$ cat config.mk
export PLATFORM = asap7
export DESIGN_NAME = mem_change_logger_flat
export DESIGN_NICKNAME = d
export VERILOG_FILES = /design/src/rtl/mem_change_logger_if.sv /design/src/rtl/mem_change_logger.sv /design/src/flat_wrapper.sv
export SDC_FILE = /design/constraint.sdc
export NUM_CORES = 1
export LEC_CHECK = 0
export BUFFER_PORTS_ARGS = -buffer_cell BUFx2_ASAP7_75t_R
export CAP_MARGIN = 20
export CORE_AREA = 1 1 28.3 20.4
export CORNER = BC
export CTS_CLUSTER_SIZE = 8
export DETAILED_ROUTE_END_ITERATION = 12
export DIE_AREA = 0 0 29.3 21.4
export MAX_ROUTING_LAYER = M5
export PLACE_DENSITY = 0.65
export SLEW_MARGIN = 20
export SYNTH_ARGS = -nofsm -noshare
export SYNTH_HDL_FRONTEND = slang
export SYNTH_SLANG_ARGS = --single-unit
$ cat constraint.sdc
# times in ps, capacitances in fF
create_clock -name clk -period 1019 [get_ports clk]
set_input_delay 101.9 -clock clk [delete_from_list [all_inputs] [get_ports clk]]
set_output_delay 101.9 -clock clk [all_outputs]
set_load 10 [all_outputs]
$ cat src/rtl/mem_change_logger_if.sv
// -----------------------------------------------------------------------------
// mem_change_logger_if
// Record stream carrying one change record {idx, data, seq} from the logger to
// its consumer using a valid/ready handshake.
//   rec_valid  head record is presented
//   rec_ready  consumer accepts the head record at the next rising edge
//   rec_idx    watched-word index 0..5
//   rec_data   captured word value
//   rec_seq    record sequence number (0 when the counter is not built)
// Modports: master = logger side, slave = consumer side.
// -----------------------------------------------------------------------------
interface mem_change_logger_if #(
    parameter int W = 16
);
    logic         rec_valid;
    logic         rec_ready;
    logic [2:0]   rec_idx;
    logic [W-1:0] rec_data;
    logic [7:0]   rec_seq;

    modport master (output rec_valid, rec_idx, rec_data, rec_seq, input rec_ready);
    modport slave  (input rec_valid, rec_idx, rec_data, rec_seq, output rec_ready);
endinterface

$ cat src/rtl/mem_change_logger.sv
// -----------------------------------------------------------------------------
// mem_change_logger
// Watches six W-bit memory words and logs every sampled change as a record
// {index, value, sequence} in a first-word-fall-through FIFO that a consumer
// drains over a valid/ready stream.
//
// Ports
//   clk        rising-edge clock
//   rst        asynchronous active-high reset, clears all state
//   m0_in..m5_in  watched memory words
//   sample_en  compare and capture the watched words this cycle
//   rec        record stream (master modport of mem_change_logger_if)
//   coalesced  sticky: a change merged into an already-pending one
//   level      FIFO occupancy
//
// Configuration
//   MEM_LOG_SEQ_EN  defined: an 8-bit sequence counter is built and stored per
//                   record. Undefined: no counter, rec_seq is tied to 0.
// -----------------------------------------------------------------------------
module mem_change_logger #(
    parameter int DEPTH = 8,
    parameter int W     = 16
) (
    input  logic                     clk,
    input  logic                     rst,
    input  logic [W-1:0]             m0_in,
    input  logic [W-1:0]             m1_in,
    input  logic [W-1:0]             m2_in,
    input  logic [W-1:0]             m3_in,
    input  logic [W-1:0]             m4_in,
    input  logic [W-1:0]             m5_in,
    input  logic                     sample_en,
    mem_change_logger_if.master      rec,
    output logic                     coalesced,
    output logic [$clog2(DEPTH):0]   level
);
    localparam int AW = $clog2(DEPTH);
    localparam int NW = 6;

    typedef struct packed {
        logic [2:0]   idx;
        logic [W-1:0] data;
`ifdef MEM_LOG_SEQ_EN
        logic [7:0]   seq;
`endif
    } rec_t;

    logic [W-1:0]  m_in [NW];
    logic [W-1:0]  sh   [NW];
    logic [NW-1:0] pend;
    logic [NW-1:0] pend_nxt;
    logic [NW-1:0] changed;
    logic [NW-1:0] push_mask;
    logic [2:0]    rr;
    logic [2:0]    sel;
    logic          found;
    logic          push;
    logic          pop;
    logic          full;
    logic          merge;
    rec_t          mem [DEPTH];
    rec_t          push_rec;
    rec_t          head;
    logic [AW-1:0] wr_ptr;
    logic [AW-1:0] rd_ptr;
    logic [AW:0]   count;
`ifdef MEM_LOG_SEQ_EN
    logic [7:0]    seq;
`endif

    assign m_in[0] = m0_in;
    assign m_in[1] = m1_in;
    assign m_in[2] = m2_in;
    assign m_in[3] = m3_in;
    assign m_in[4] = m4_in;
    assign m_in[5] = m5_in;

    always_comb begin
        for (int i = 0; i < NW; i++) begin
            changed[i] = sample_en && (m_in[i] != sh[i]);
        end
    end

    // Round-robin search starting at rr for the first pending word.
    always_comb begin
        logic [2:0] j;
        // NOTE: every variable gets a default before any conditional write, so no latch is inferred.
        found = 1'b0;
        sel   = '0;
        j     = '0;
        for (int off = 0; off < NW; off++) begin
            j = 3'((int'(rr) + off) % NW);
            if (!found && pend[j]) begin
                found = 1'b1;
                sel   = j;
            end
        end
    end

    // Full test uses occupancy before any same-cycle pop.
    assign full  = (count == (AW+1)'(DEPTH));
    assign push  = found && !full;
    assign pop   = rec.rec_valid && rec.rec_ready;

    assign push_mask = push ? (NW'(1) << sel) : '0;
    // A capture on the word being pushed re-arms its pending bit; that is not a merge.
    assign pend_nxt  = (pend & ~push_mask) | changed;
    assign merge     = |(changed & pend & ~push_mask);

    always_comb begin
        push_rec      = '0;
        push_rec.idx  = sel;
        push_rec.data = sh[sel];
`ifdef MEM_LOG_SEQ_EN
        push_rec.seq  = seq;
`endif
    end

    // NOTE: sequential state uses non-blocking assignments so every register samples pre-edge values.
    always_ff @(posedge clk or posedge rst) begin
        if (rst) begin
            for (int i = 0; i < NW; i++) begin
                sh[i] <= '0;
            end
            pend      <= '0;
            rr        <= '0;
            wr_ptr    <= '0;
            rd_ptr    <= '0;
            count     <= '0;
            coalesced <= 1'b0;
`ifdef MEM_LOG_SEQ_EN
            seq       <= '0;
`endif
        end else begin
            for (int i = 0; i < NW; i++) begin
                if (changed[i]) sh[i] <= m_in[i];
            end
            pend <= pend_nxt;
            if (merge) coalesced <= 1'b1;
            if (push) begin
                wr_ptr <= wr_ptr + 1'b1;
                rr     <= (sel == 3'd5) ? 3'd0 : sel + 3'd1;
`ifdef MEM_LOG_SEQ_EN
                seq    <= seq + 8'd1;
`endif
            end
            if (pop) rd_ptr <= rd_ptr + 1'b1;
            count <= count + (AW+1)'(push) - (AW+1)'(pop);
        end
    end

    // NOTE: FIFO storage is not reset; count gates validity and the outputs are forced to 0 when empty.
    always_ff @(posedge clk) begin
        if (push) mem[wr_ptr] <= push_rec;
    end

    assign head          = mem[rd_ptr];
    assign rec.rec_valid = (count != '0);
    assign rec.rec_idx   = rec.rec_valid ? head.idx  : '0;
    assign rec.rec_data  = rec.rec_valid ? head.data : '0;
`ifdef MEM_LOG_SEQ_EN
    assign rec.rec_seq   = rec.rec_valid ? head.seq  : '0;
`else
    assign rec.rec_seq   = '0;
`endif
    assign level         = count;

endmodule
$ cat src/flat_wrapper.sv
// flat-port wrapper written by rule: the top's interface ports become plain ports
module mem_change_logger_flat 
#(
    parameter int DEPTH = 8,
    parameter int W     = 16
)
  (clk, rst, m0_in, m1_in, m2_in, m3_in, m4_in, m5_in, sample_en, coalesced, level, rec_rec_valid, rec_rec_idx, rec_rec_data, rec_rec_seq, rec_rec_ready);
  mem_change_logger_if #(.W(W)) rec_i ();
  input  logic clk;
  input  logic rst;
  input  logic [W-1:0] m0_in;
  input  logic [W-1:0] m1_in;
  input  logic [W-1:0] m2_in;
  input  logic [W-1:0] m3_in;
  input  logic [W-1:0] m4_in;
  input  logic [W-1:0] m5_in;
  input  logic sample_en;
  output logic coalesced;
  output logic [$clog2(DEPTH):0] level;
  output wire logic [$bits(rec_i.rec_valid)-1:0] rec_rec_valid;
  output wire logic [$bits(rec_i.rec_idx)-1:0] rec_rec_idx;
  output wire logic [$bits(rec_i.rec_data)-1:0] rec_rec_data;
  output wire logic [$bits(rec_i.rec_seq)-1:0] rec_rec_seq;
  input wire logic [$bits(rec_i.rec_ready)-1:0] rec_rec_ready;
  assign rec_rec_valid = rec_i.rec_valid;
  assign rec_rec_idx = rec_i.rec_idx;
  assign rec_rec_data = rec_i.rec_data;
  assign rec_rec_seq = rec_i.rec_seq;
  assign rec_i.rec_ready = rec_rec_ready;
  mem_change_logger #(.DEPTH(DEPTH), .W(W)) u_core (.clk(clk), .rst(rst), .m0_in(m0_in), .m1_in(m1_in), .m2_in(m2_in), .m3_in(m3_in), .m4_in(m4_in), .m5_in(m5_in), .sample_en(sample_en), .rec(rec_i), .coalesced(coalesced), .level(level));
endmodule
==> flow_metrics.tcl, run 1 <==
set metrics [dict create \
    clock_latency_ps 72 \
    rows 71 \
    holdCritPathClass "reg2reg" \
    layout-drive-gt1-share_pct 38.2 \
    postCtsResizedCells 0 \
    dpl.hpwl_mm 4.07 \
    yosys-top-cells-count "NAND2x1, DFFHQNx1, AND2x2" \
    coreArea_sq_um 523 \
    synth_area_per_cell_sq_um 0.143 \
    slew_violations 49 \
    slew_headroom_pct -25.5 \
    synth_top_area_share_pct 19.0 \
    critPathLaunch "u_core.rd_ptr[0]" \
    arrival_ps 501 \
    wl_m3_mm 2.69 \
    final_hold_viol_count 0 \
    grt_pass1_vias 14400 \
    max-cap-violations 0 \
    syn-instance-count 1630 \
    die_h_microns 21.4 \
    syn_to_final_growth_pct 9.20 \
    cts_hold_buf 0 \
    drt.antenna.violating_nets 0 \
    clock_path_buffers 3 \
    final_util_pct 48.7 \
    critPathRequiredTime_ps 917 \
    grt-ovfl-total 0 \
    cts_sinks 268 \
    track_usage_pct 14.3 \
    synth_area_sq_um 233 \
    boundaryPins 133 \
    stdcell_count 1969 \
    cts_inserted_buffers 39 \
    critPathLaunchType "register" \
    post_drt_wl_per_cell_microns 2.97 \
    crit_chain "BUFx6f, NAND2x1, OA211x2, OR3x1, AND3x1, BUFx2" \
    numPortBuffers 124 \
    async_flop_share_pct 43.3 \
    fin_crit_sh_pct 59.2 \
    vias 16500 \
    globalplace.congestion 0.628 \
    synth_top_area_cell "DFFHQNx1" \
    cts-root-buf "BUFx8" \
    period_needed_ps 603 \
    timing.fmax_mhz 1660 \
    drt-m2-wl_mm 2.39 \
    r2r-end "u_core.mem[0][13]" \
    fillers 2636 \
    fin_nets 1873 \
    synth_flop_cell "DFFHQNx1" \
    htree_levels 2 \
    antennaDiodeCount 0 \
    worst_pin_slew_ps 402 \
    fp.dieArea_sq_um 627 \
    regToRegStartpoint "u_core.rr[0]" \
    setup_tns_ps 0 \
    vias_per_cell 8.39 \
    finClkSkew_ps 9.18 \
    drt_iter0_markers 389 \
    routed_wl_mm 5.84 \
    crit_fanout 123 \
    synth_warnings 1 \
    ff2ff_path_depth 9 \
    setup_violations 0 \
    slowest_stage "DFFASRHQNx1" \
    outcome "finished, violations left" \
    dp.cells 1908 \
    first_pass_iters 4 \
    grt_max_degree 124 \
    grt_first_pass_wirelength_mm 8.60 \
    end_kind "output port" \
    initial_core_util_pct 44.6 \
    yosysMostFrequentCell "NAND2x1" \
    die_x_microns 29.3 \
    violations "max-slew violations" \
    synthTopCellsByArea "DFFHQNx1, DFFASRHQNx1, AOI221x1" \
    cts_tree "done" \
    rsz0062_at_grt "no" \
    yosysUniqueCellTypes 50 \
    path_class "reg2out" \
    synth-seq-cells 268 \
    drcViolationCount 0 \
    slowest_delay_ps 109 \
    cts_setup_buffers 0 \
    reg2reg_setup_slack_ps 501 \
    clkSlewWorstSetupHoldPaths_ps 8 \
    wl_m4_microns 635 \
    cp-endpoint "rec_rec_idx[0]" \
    synth-seq-area-share_pct 37.9 \
]
-- stage by stage --
step | hold slack, ps | instance area, sq um | setup WS, ps
global route | 38.2 | 254 | 428
detailed placement | 37.0 | 240 | 515
floorplan | 35.8 | 238 | 663
finish | 37.3 | 254 | 416
CTS | 37.2 | 254 | 449
global placement | 36.8 | 240 | 516
-- per-layer routing --
metal | GRT usage (%) | part of all wire, % | up-vias
M7 | - | 0 | -
M6 | - | 0 | 0
M5 | 1.76 | 2.0 | 0
M4 | 3.46 | 11 | 133
M3 | 20.6 | 46 | 1054
M2 | 27.9 | 41 | 9422
M1 | - | - | 5906
-- flip-flops by register name, indices dropped and copies added (netlist names) --
register          flops
u_core.level          4
u_core.rd_ptr         3
u_core.sh            96
u_core.rr             3
u_core.pend           6
u_core.mem          152
u_core.wr_ptr         3
u_core.coalesced      1
-- worst max-delay path, delay by kind of cell (launching register included) --
family                 cells  cell delay, ps
and+or+nand+nor            3              94
AOI/OAI and AO/OA          1              26
DFF                        1             109
buffers and inverters      2              79
-- area by class of cell --
type / instances / area, sq um / area share, %
tie: 124 / 5.42 / 2.13
clock buffer: 57 / 13.3 / 5.24
timing repair buffer: 128 / 9.68 / 3.80
inverter: 108 / 4.80 / 1.89
sequential: 268 / 88.3 / 34.7
clock inverter: 3 / 0.598 / 0.235
multi-input combinational: 1103 / 127 / 50.0
tap: 178 / 5.19 / 2.04
-- layout by cell type (no fill, tap or decap), types with 6 or more instances in the layout --
cell         instances
OAI21x1              6
OR3x1               46
BUFx2              141
OAI22x1             10
AOI21x1             20
OR4x1               24
AND3x1              40
OR5x1                8
NAND2x1            198
NOR2x1              34
TIEHIx1            116
XNOR2x2             75
BUFx16f             36
AOI221x1           124
DFFASRHQNx1        116
OR2x2               24
INVx1              104
AO21x1              69
TIELOx1              8
OA211x2             84
AND2x2             142
OA222x2             16
AO221x1             10
AO22x1               6
DFFHQNx1           152
OA21x2             132
-- worst min path at each step --
stage / start / endpoint / slack, ps / depth (start not counted)
5_1_grt: u_core.mem[2][18] / u_core.mem[2][18] / 38 / 1
3_3_place_gp: u_core.mem[4][18] / u_core.mem[4][18] / 37 / 1
3_5_place_dp: u_core.mem[4][18] / u_core.mem[4][18] / 37 / 1
4_1_cts: u_core.mem[4][18] / u_core.mem[4][18] / 37 / 1
2_1_floorplan: u_core.mem[1][18] / u_core.mem[1][18] / 36 / 1
6_report: u_core.mem[4][18] / u_core.mem[4][18] / 37 / 1
-- cells by family (layout without fill, tap and decap cells) --
group,after synthesis,in the layout,share of synthesized area (%)
AOI/OAI and AO/OA,489,489,28.4
xor gates and xnor gates,77,77,5.31
adders and majority gates,2,2,0.144
buffers and inverters,257,296,7.51
DFF,268,268,37.9
other,2,124,0.0375
and+or+nand+nor,535,535,20.7
Power of run 1 is not shown: default switching activity piles up to over one toggle a cycle in this logic, so the estimate is an artifact.
==> run 2: changes to the inputs <==
PLACE_DENSITY = 0.67   (was 0.65)
clock period = 490 ps   (was 1019 ps; I/O delays follow)
==> flow_metrics.tcl, run 2 (synthesized netlist as in run 1, its figures left out) <==
set metrics [dict create \
    outcome "completed" \
    numPortBuffers 124 \
    reg2reg_setup_slack_ps 35 \
    slew_violations 0 \
    htree_levels 2 \
    cellLeakagePower_nw 152 \
    stdcell_area_sq_um 265 \
    final_util_pct 50.8 \
    post_drt_wl_per_cell_microns 2.90 \
    crit_chain "XNOR2x1, OA211x2, AOI221x1, OA211x2, AND5x2, AO22x2, NOR2x2, NAND2x2, OA222x2, AOI221x1" \
    crit_family "compound AO/OA/AOI/OAI gates" \
    regToRegStartpoint "u_core.rr[1]" \
    crit_fanout 19 \
    holdCritPathClass "in2async" \
    coreArea_sq_um 523 \
    setup_violations 0 \
    largest_reg_flops 152 \
    ir_drop_mv 16.1 \
    clock_latency_ps 71 \
    vias_per_cell 8.26 \
    stdcell_count 2106 \
    cts_tree "done" \
    grt_pass1_vias 15300 \
    drt_iter0_markers 474 \
    cts_setup_buffers 0 \
    drcViolationCount 0 \
    rows 71 \
    path_buf_inv 0 \
    cts-root-buf "BUFx8" \
    dpl.hpwl_mm 4.22 \
    r2r-end "u_core.mem[3][13]" \
    clkSlewWorstSetupHoldPaths_ps 9 \
    clock_path_buffers 3 \
    cts_sinks 268 \
    grt_max_degree 117 \
    max-cap-violations 0 \
    postCtsResizedCells 0 \
    ff2ff_path_depth 10 \
    globalplace.congestion 0.651 \
    arrival_ps 513 \
    drt.antenna.violating_nets 0 \
    boundaryPins 133 \
    slowest_stage "DFFASRHQNx1" \
    first_pass_iters 4 \
    slew_headroom_pct 29.3 \
    cp-endpoint "u_core.mem[3][13]" \
    power_density_nw_per_um2 25000 \
    vias 17400 \
    final_common_cell "BUFx2" \
    critPathLaunchType "register" \
    worst_pin_slew_ps 226 \
    placed_cell_area_sq_um 244 \
    initial_core_util_pct 44.6 \
    syn_to_final_growth_pct 13.9 \
    final_cell_mix "BUFx2, NAND2x1, DFFHQNx1" \
    grt-ovfl-total 0 \
    rsz0062_at_grt "no" \
    dp.cells 1950 \
    end_kind "register" \
    final_hold_viol_count 0 \
    top_register "u_core.mem" \
    antennaDiodeCount 0 \
    critPathRequiredTime_ps 548 \
    fin_ws_ps 35.4 \
    slowest_delay_ps 73 \
    finClkSkew_ps 8.25 \
    cts_inserted_buffers 39 \
    fin_crit_sh_pct 92.8 \
    layout-drive-gt1-share_pct 42.6 \
    die_h_microns 21.4 \
    path_class "reg2reg" \
    timing.fmax_mhz 2200 \
    period_needed_ps 455 \
    cts_hold_buf 96 \
    critPathLaunch "u_core.rr[1]" \
    routed_wl_mm 6.11 \
    grt_first_pass_wirelength_mm 8.99 \
    worstSetupPathDepth 10 \
    die_x_microns 29.3 \
    track_usage_pct 15.0 \
    fin_nets 2010 \
    largestRegisters "u_core.mem (152), u_core.sh (96), u_core.pend (6)" \
    dp_slack_ps 48.6 \
    fp.dieArea_sq_um 627 \
    setup_tns_ps 0 \
]
-- run 2: stage by stage --
stage | power [mW] | hold WS [ps]
4_1_cts | 6.58 | 1.82
3_5_place_dp | 5.41 | 37.2
2_1_floorplan | 5.20 | 35.8
5_1_grt | 6.79 | 3.68
3_3_place_gp | 5.39 | 36.9
6_report | 6.62 | 2.48
-- run 2: final cells by class --
cell class / instances / area (sq um)
Clock buffer: 58 / 13.7
Clock inverter: 2 / 0.510
Fill cell: 2570 / 257
Inverter: 108 / 4.80
Multi-Input combinational cell: 1103 / 127
Sequential cell: 268 / 88.3
Tap cell: 178 / 5.19
Tie cell: 124 / 5.42
Timing Repair Buffer: 265 / 20.4
-- run 2: worst register-to-register path: cells and delay by family (launching register included) --
kind	cells	stage delay, ps
AND/OR/NAND/NOR	3	123
XOR/XNOR	1	36
flip-flops	1	73
AO/OA/AOI/OAI	6	212
-- run 2: worst min path at each step --
stage               depth (start not counted)                 to  slack (ps)         startpoint
finish                                      3      u_core.sh[50]           2                rst
global route                                3      u_core.sh[76]           4          m1_in[12]
CTS                                         3      u_core.sh[88]           2           m0_in[8]
detailed placement                          1  u_core.mem[6][18]          37  u_core.mem[6][18]
global placement                            1  u_core.mem[6][18]          37  u_core.mem[6][18]
floorplan                                   1  u_core.mem[1][18]          36  u_core.mem[1][18]
-- run 2: metal layers --
metal	global-route usage (%)	up-vias	routed length [microns]
M6	-	0	0
M3	21.7	1270	2750
M5	1.96	0	146
M4	3.15	173	745
M1	-	6179	-
M2	29.6	9769	2470
M7	-	-	0
-- run 2: report_power, final --
group | switching (mW) | internal [mW] | total, mW
combinational | 2.36 | 1.53 | 3.88
sequential | 0.242 | 1.34 | 1.58
clock | 0.395 | 0.763 | 1.16
Power figures use the tool's default switching activity.
==> run 3: changes to the inputs <==
ABC_AREA = 1   (was unset)
CORE_AREA = 1.2 1.2 28.2 20.4   (was 1 1 28.3 20.4)
DIE_AREA = 0 0 29.4 21.6   (was 0 0 29.3 21.4)
MAX_ROUTING_LAYER = unset   (was M5)
==> flow_metrics.tcl, run 3 <==
set metrics [dict create \
    fp.dieArea_sq_um 635 \
    yosys-top-cells-count "AO21x1, AOI21x1, NOR2x1" \
    die_x_microns 29.4 \
    finClkSkew_ps 7.75 \
    slew_violations 0 \
    critPathRequiredTime_ps 548 \
    clock_latency_ps 71 \
    htree_levels 2 \
    synth_top_area_share_pct 19.5 \
    die_h_microns 21.6 \
    dp.cells 2002 \
    synth-seq-cells 268 \
    synth_flop_cell "DFFHQNx1" \
    synth_warnings 1 \
    cts_sinks 268 \
    grt_max_degree 77 \
    dpl.hpwl_mm 3.72 \
    synth_top_area_cell "DFFHQNx1" \
    coreArea_sq_um 509 \
    globalplace.congestion 0.587 \
    setup_violations 0 \
    final_cell_mix "AO21x1, BUFx2, AOI21x1" \
    rsz0062_at_grt "no" \
    async_flop_share_pct 43.3 \
    path_class "reg2reg" \
    antennaDiodeCount 0 \
    yosysMostFrequentCell "AO21x1" \
    grt_first_pass_wirelength_mm 8.14 \
    arrival_ps 496 \
    crit_fanout 21 \
    postCtsResizedCells 0 \
    clock_path_buffers 3 \
    rows 70 \
    setup_tns_ps 0 \
    initial_core_util_pct 44.7 \
    synth_area_sq_um 227 \
    numPortBuffers 124 \
    synth-seq-area-share_pct 38.8 \
    boundaryPins 133 \
    drcViolationCount 0 \
    fin_nets 2066 \
    largest_reg_flops 152 \
    layout-drive-gt1-share_pct 28.9 \
    critPathLaunchType "register" \
    synthTopCellsByArea "DFFHQNx1, DFFASRHQNx1, AO21x1" \
    grt_pass1_vias 14700 \
    holdCritPathClass "in2reg" \
    syn-instance-count 1660 \
    final_common_cell "AO21x1" \
    track_usage_pct 10.1 \
    final_hold_viol_count 0 \
    grt-ovfl-total 0 \
    post_drt_wl_per_cell_microns 2.51 \
    cts_tree "done" \
    drt_iter0_markers 314 \
    timing.fmax_mhz 2280 \
    top_register "u_core.mem" \
    cts-root-buf "BUFx8" \
    fin_crit_sh_pct 89.3 \
    slew_headroom_pct 34.0 \
    outcome "completed" \
    end_kind "register" \
    routed_wl_mm 5.41 \
    clkSlewWorstSetupHoldPaths_ps 9 \
    drt.antenna.violating_nets 0 \
    largestRegisters "u_core.mem (152), u_core.sh (96), u_core.pend (6)" \
    cts_inserted_buffers 39 \
    worst_pin_slew_ps 211 \
    vias_per_cell 7.55 \
    vias 16300 \
    first_pass_iters 6 \
    stdcell_count 2155 \
    max-cap-violations 0 \
    syn_to_final_growth_pct 15.7 \
    period_needed_ps 438 \
    fillers 2451 \
    yosysUniqueCellTypes 36 \
    seq_area_sq_um 88.3 \
    multi_input_area_sq_um 126 \
    hold_ws_ps 5.25 \
    synth_area_per_cell_sq_um 0.137 \
]
==> run 3: metrics by stage <==
step                      cell area [sq um]  utilization [%]  setup slack (ps)
after global routing                    263             51.6              37.0
after floorplan                         233                -               133
after detailed placement                242             47.5              59.1
final                                   263             51.6              52.3
after CTS                               263             51.6              59.0
after global placement                  241             47.3              65.7
==> run 3: logic make-up after synthesis <==
logic type / Yosys count / share of synthesized area (%)
buf+inv: 198 / 5.56
flops: 268 / 38.8
fa+ha+maj: 1 / 0.0898
other cells: 2 / 0.0385
simple gates: 473 / 20.9
xor+xnor: 100 / 7.06
compound gates: 618 / 27.6
==> run 3: area by class of cell <==
cell class                 count  area share (%)
multi-input combinational   1192            48.1
sequential                   268            33.6
timing repair buffer         260            7.82
clock buffer                  52            4.93
tie                          124            2.06
tap                          176            1.95
inverter                      80            1.37
clock inverter                 3           0.227
==> run 3: repair_timing <==
action                    CTS  global route
hold buffers               96             0
hold endpoints to repair   96             0
setup buffers               0             0
==> run 3: worst paths after layout <==
kind,startpoint,endpoint,slack (ps),depth (start not counted)
setup / recovery,u_core.rr[2],u_core.mem[2][14],52,15
hold / removal,m4_in[14],u_core.sh[30],5,3
setup reg to reg,u_core.rr[2],u_core.mem[2][14],52,15
hold reg to reg,u_core.mem[5][5],u_core.mem[5][5],45,2
max in group asynchronous,rst,u_core.sh[90],369,3
min in group asynchronous,rst,u_core.sh[26],12,2
==> run 3: worst max-delay path, cell delays in order, from the launching register on <==
cell         delay, ps
DFFASRHQNx1         55
INVx2               27
NOR2x1              30
NOR2x2              17
NAND2x1             13
NAND3x2             20
NOR3x2              25
NAND3x1             24
NOR2x1              12
NOR2x1              10
NAND2x1             13
NOR2x2              20
INVx2               39
BUFx3               41
OAI21x1             46
AOI21x1             12
==> run 3: per-layer routing <==
layer | GRT usage [%] | vias up | wire length [microns]
M7 | 0 | - | 0
M6 | 0 | 0 | 0
M5 | 1.68 | 0 | 149
M4 | 2.39 | 163 | 610
M3 | 19.4 | 1051 | 2480
M2 | 25.9 | 9020 | 2170
M1 | - | 6034 | -
Power of run 3 is left out for the same reason.
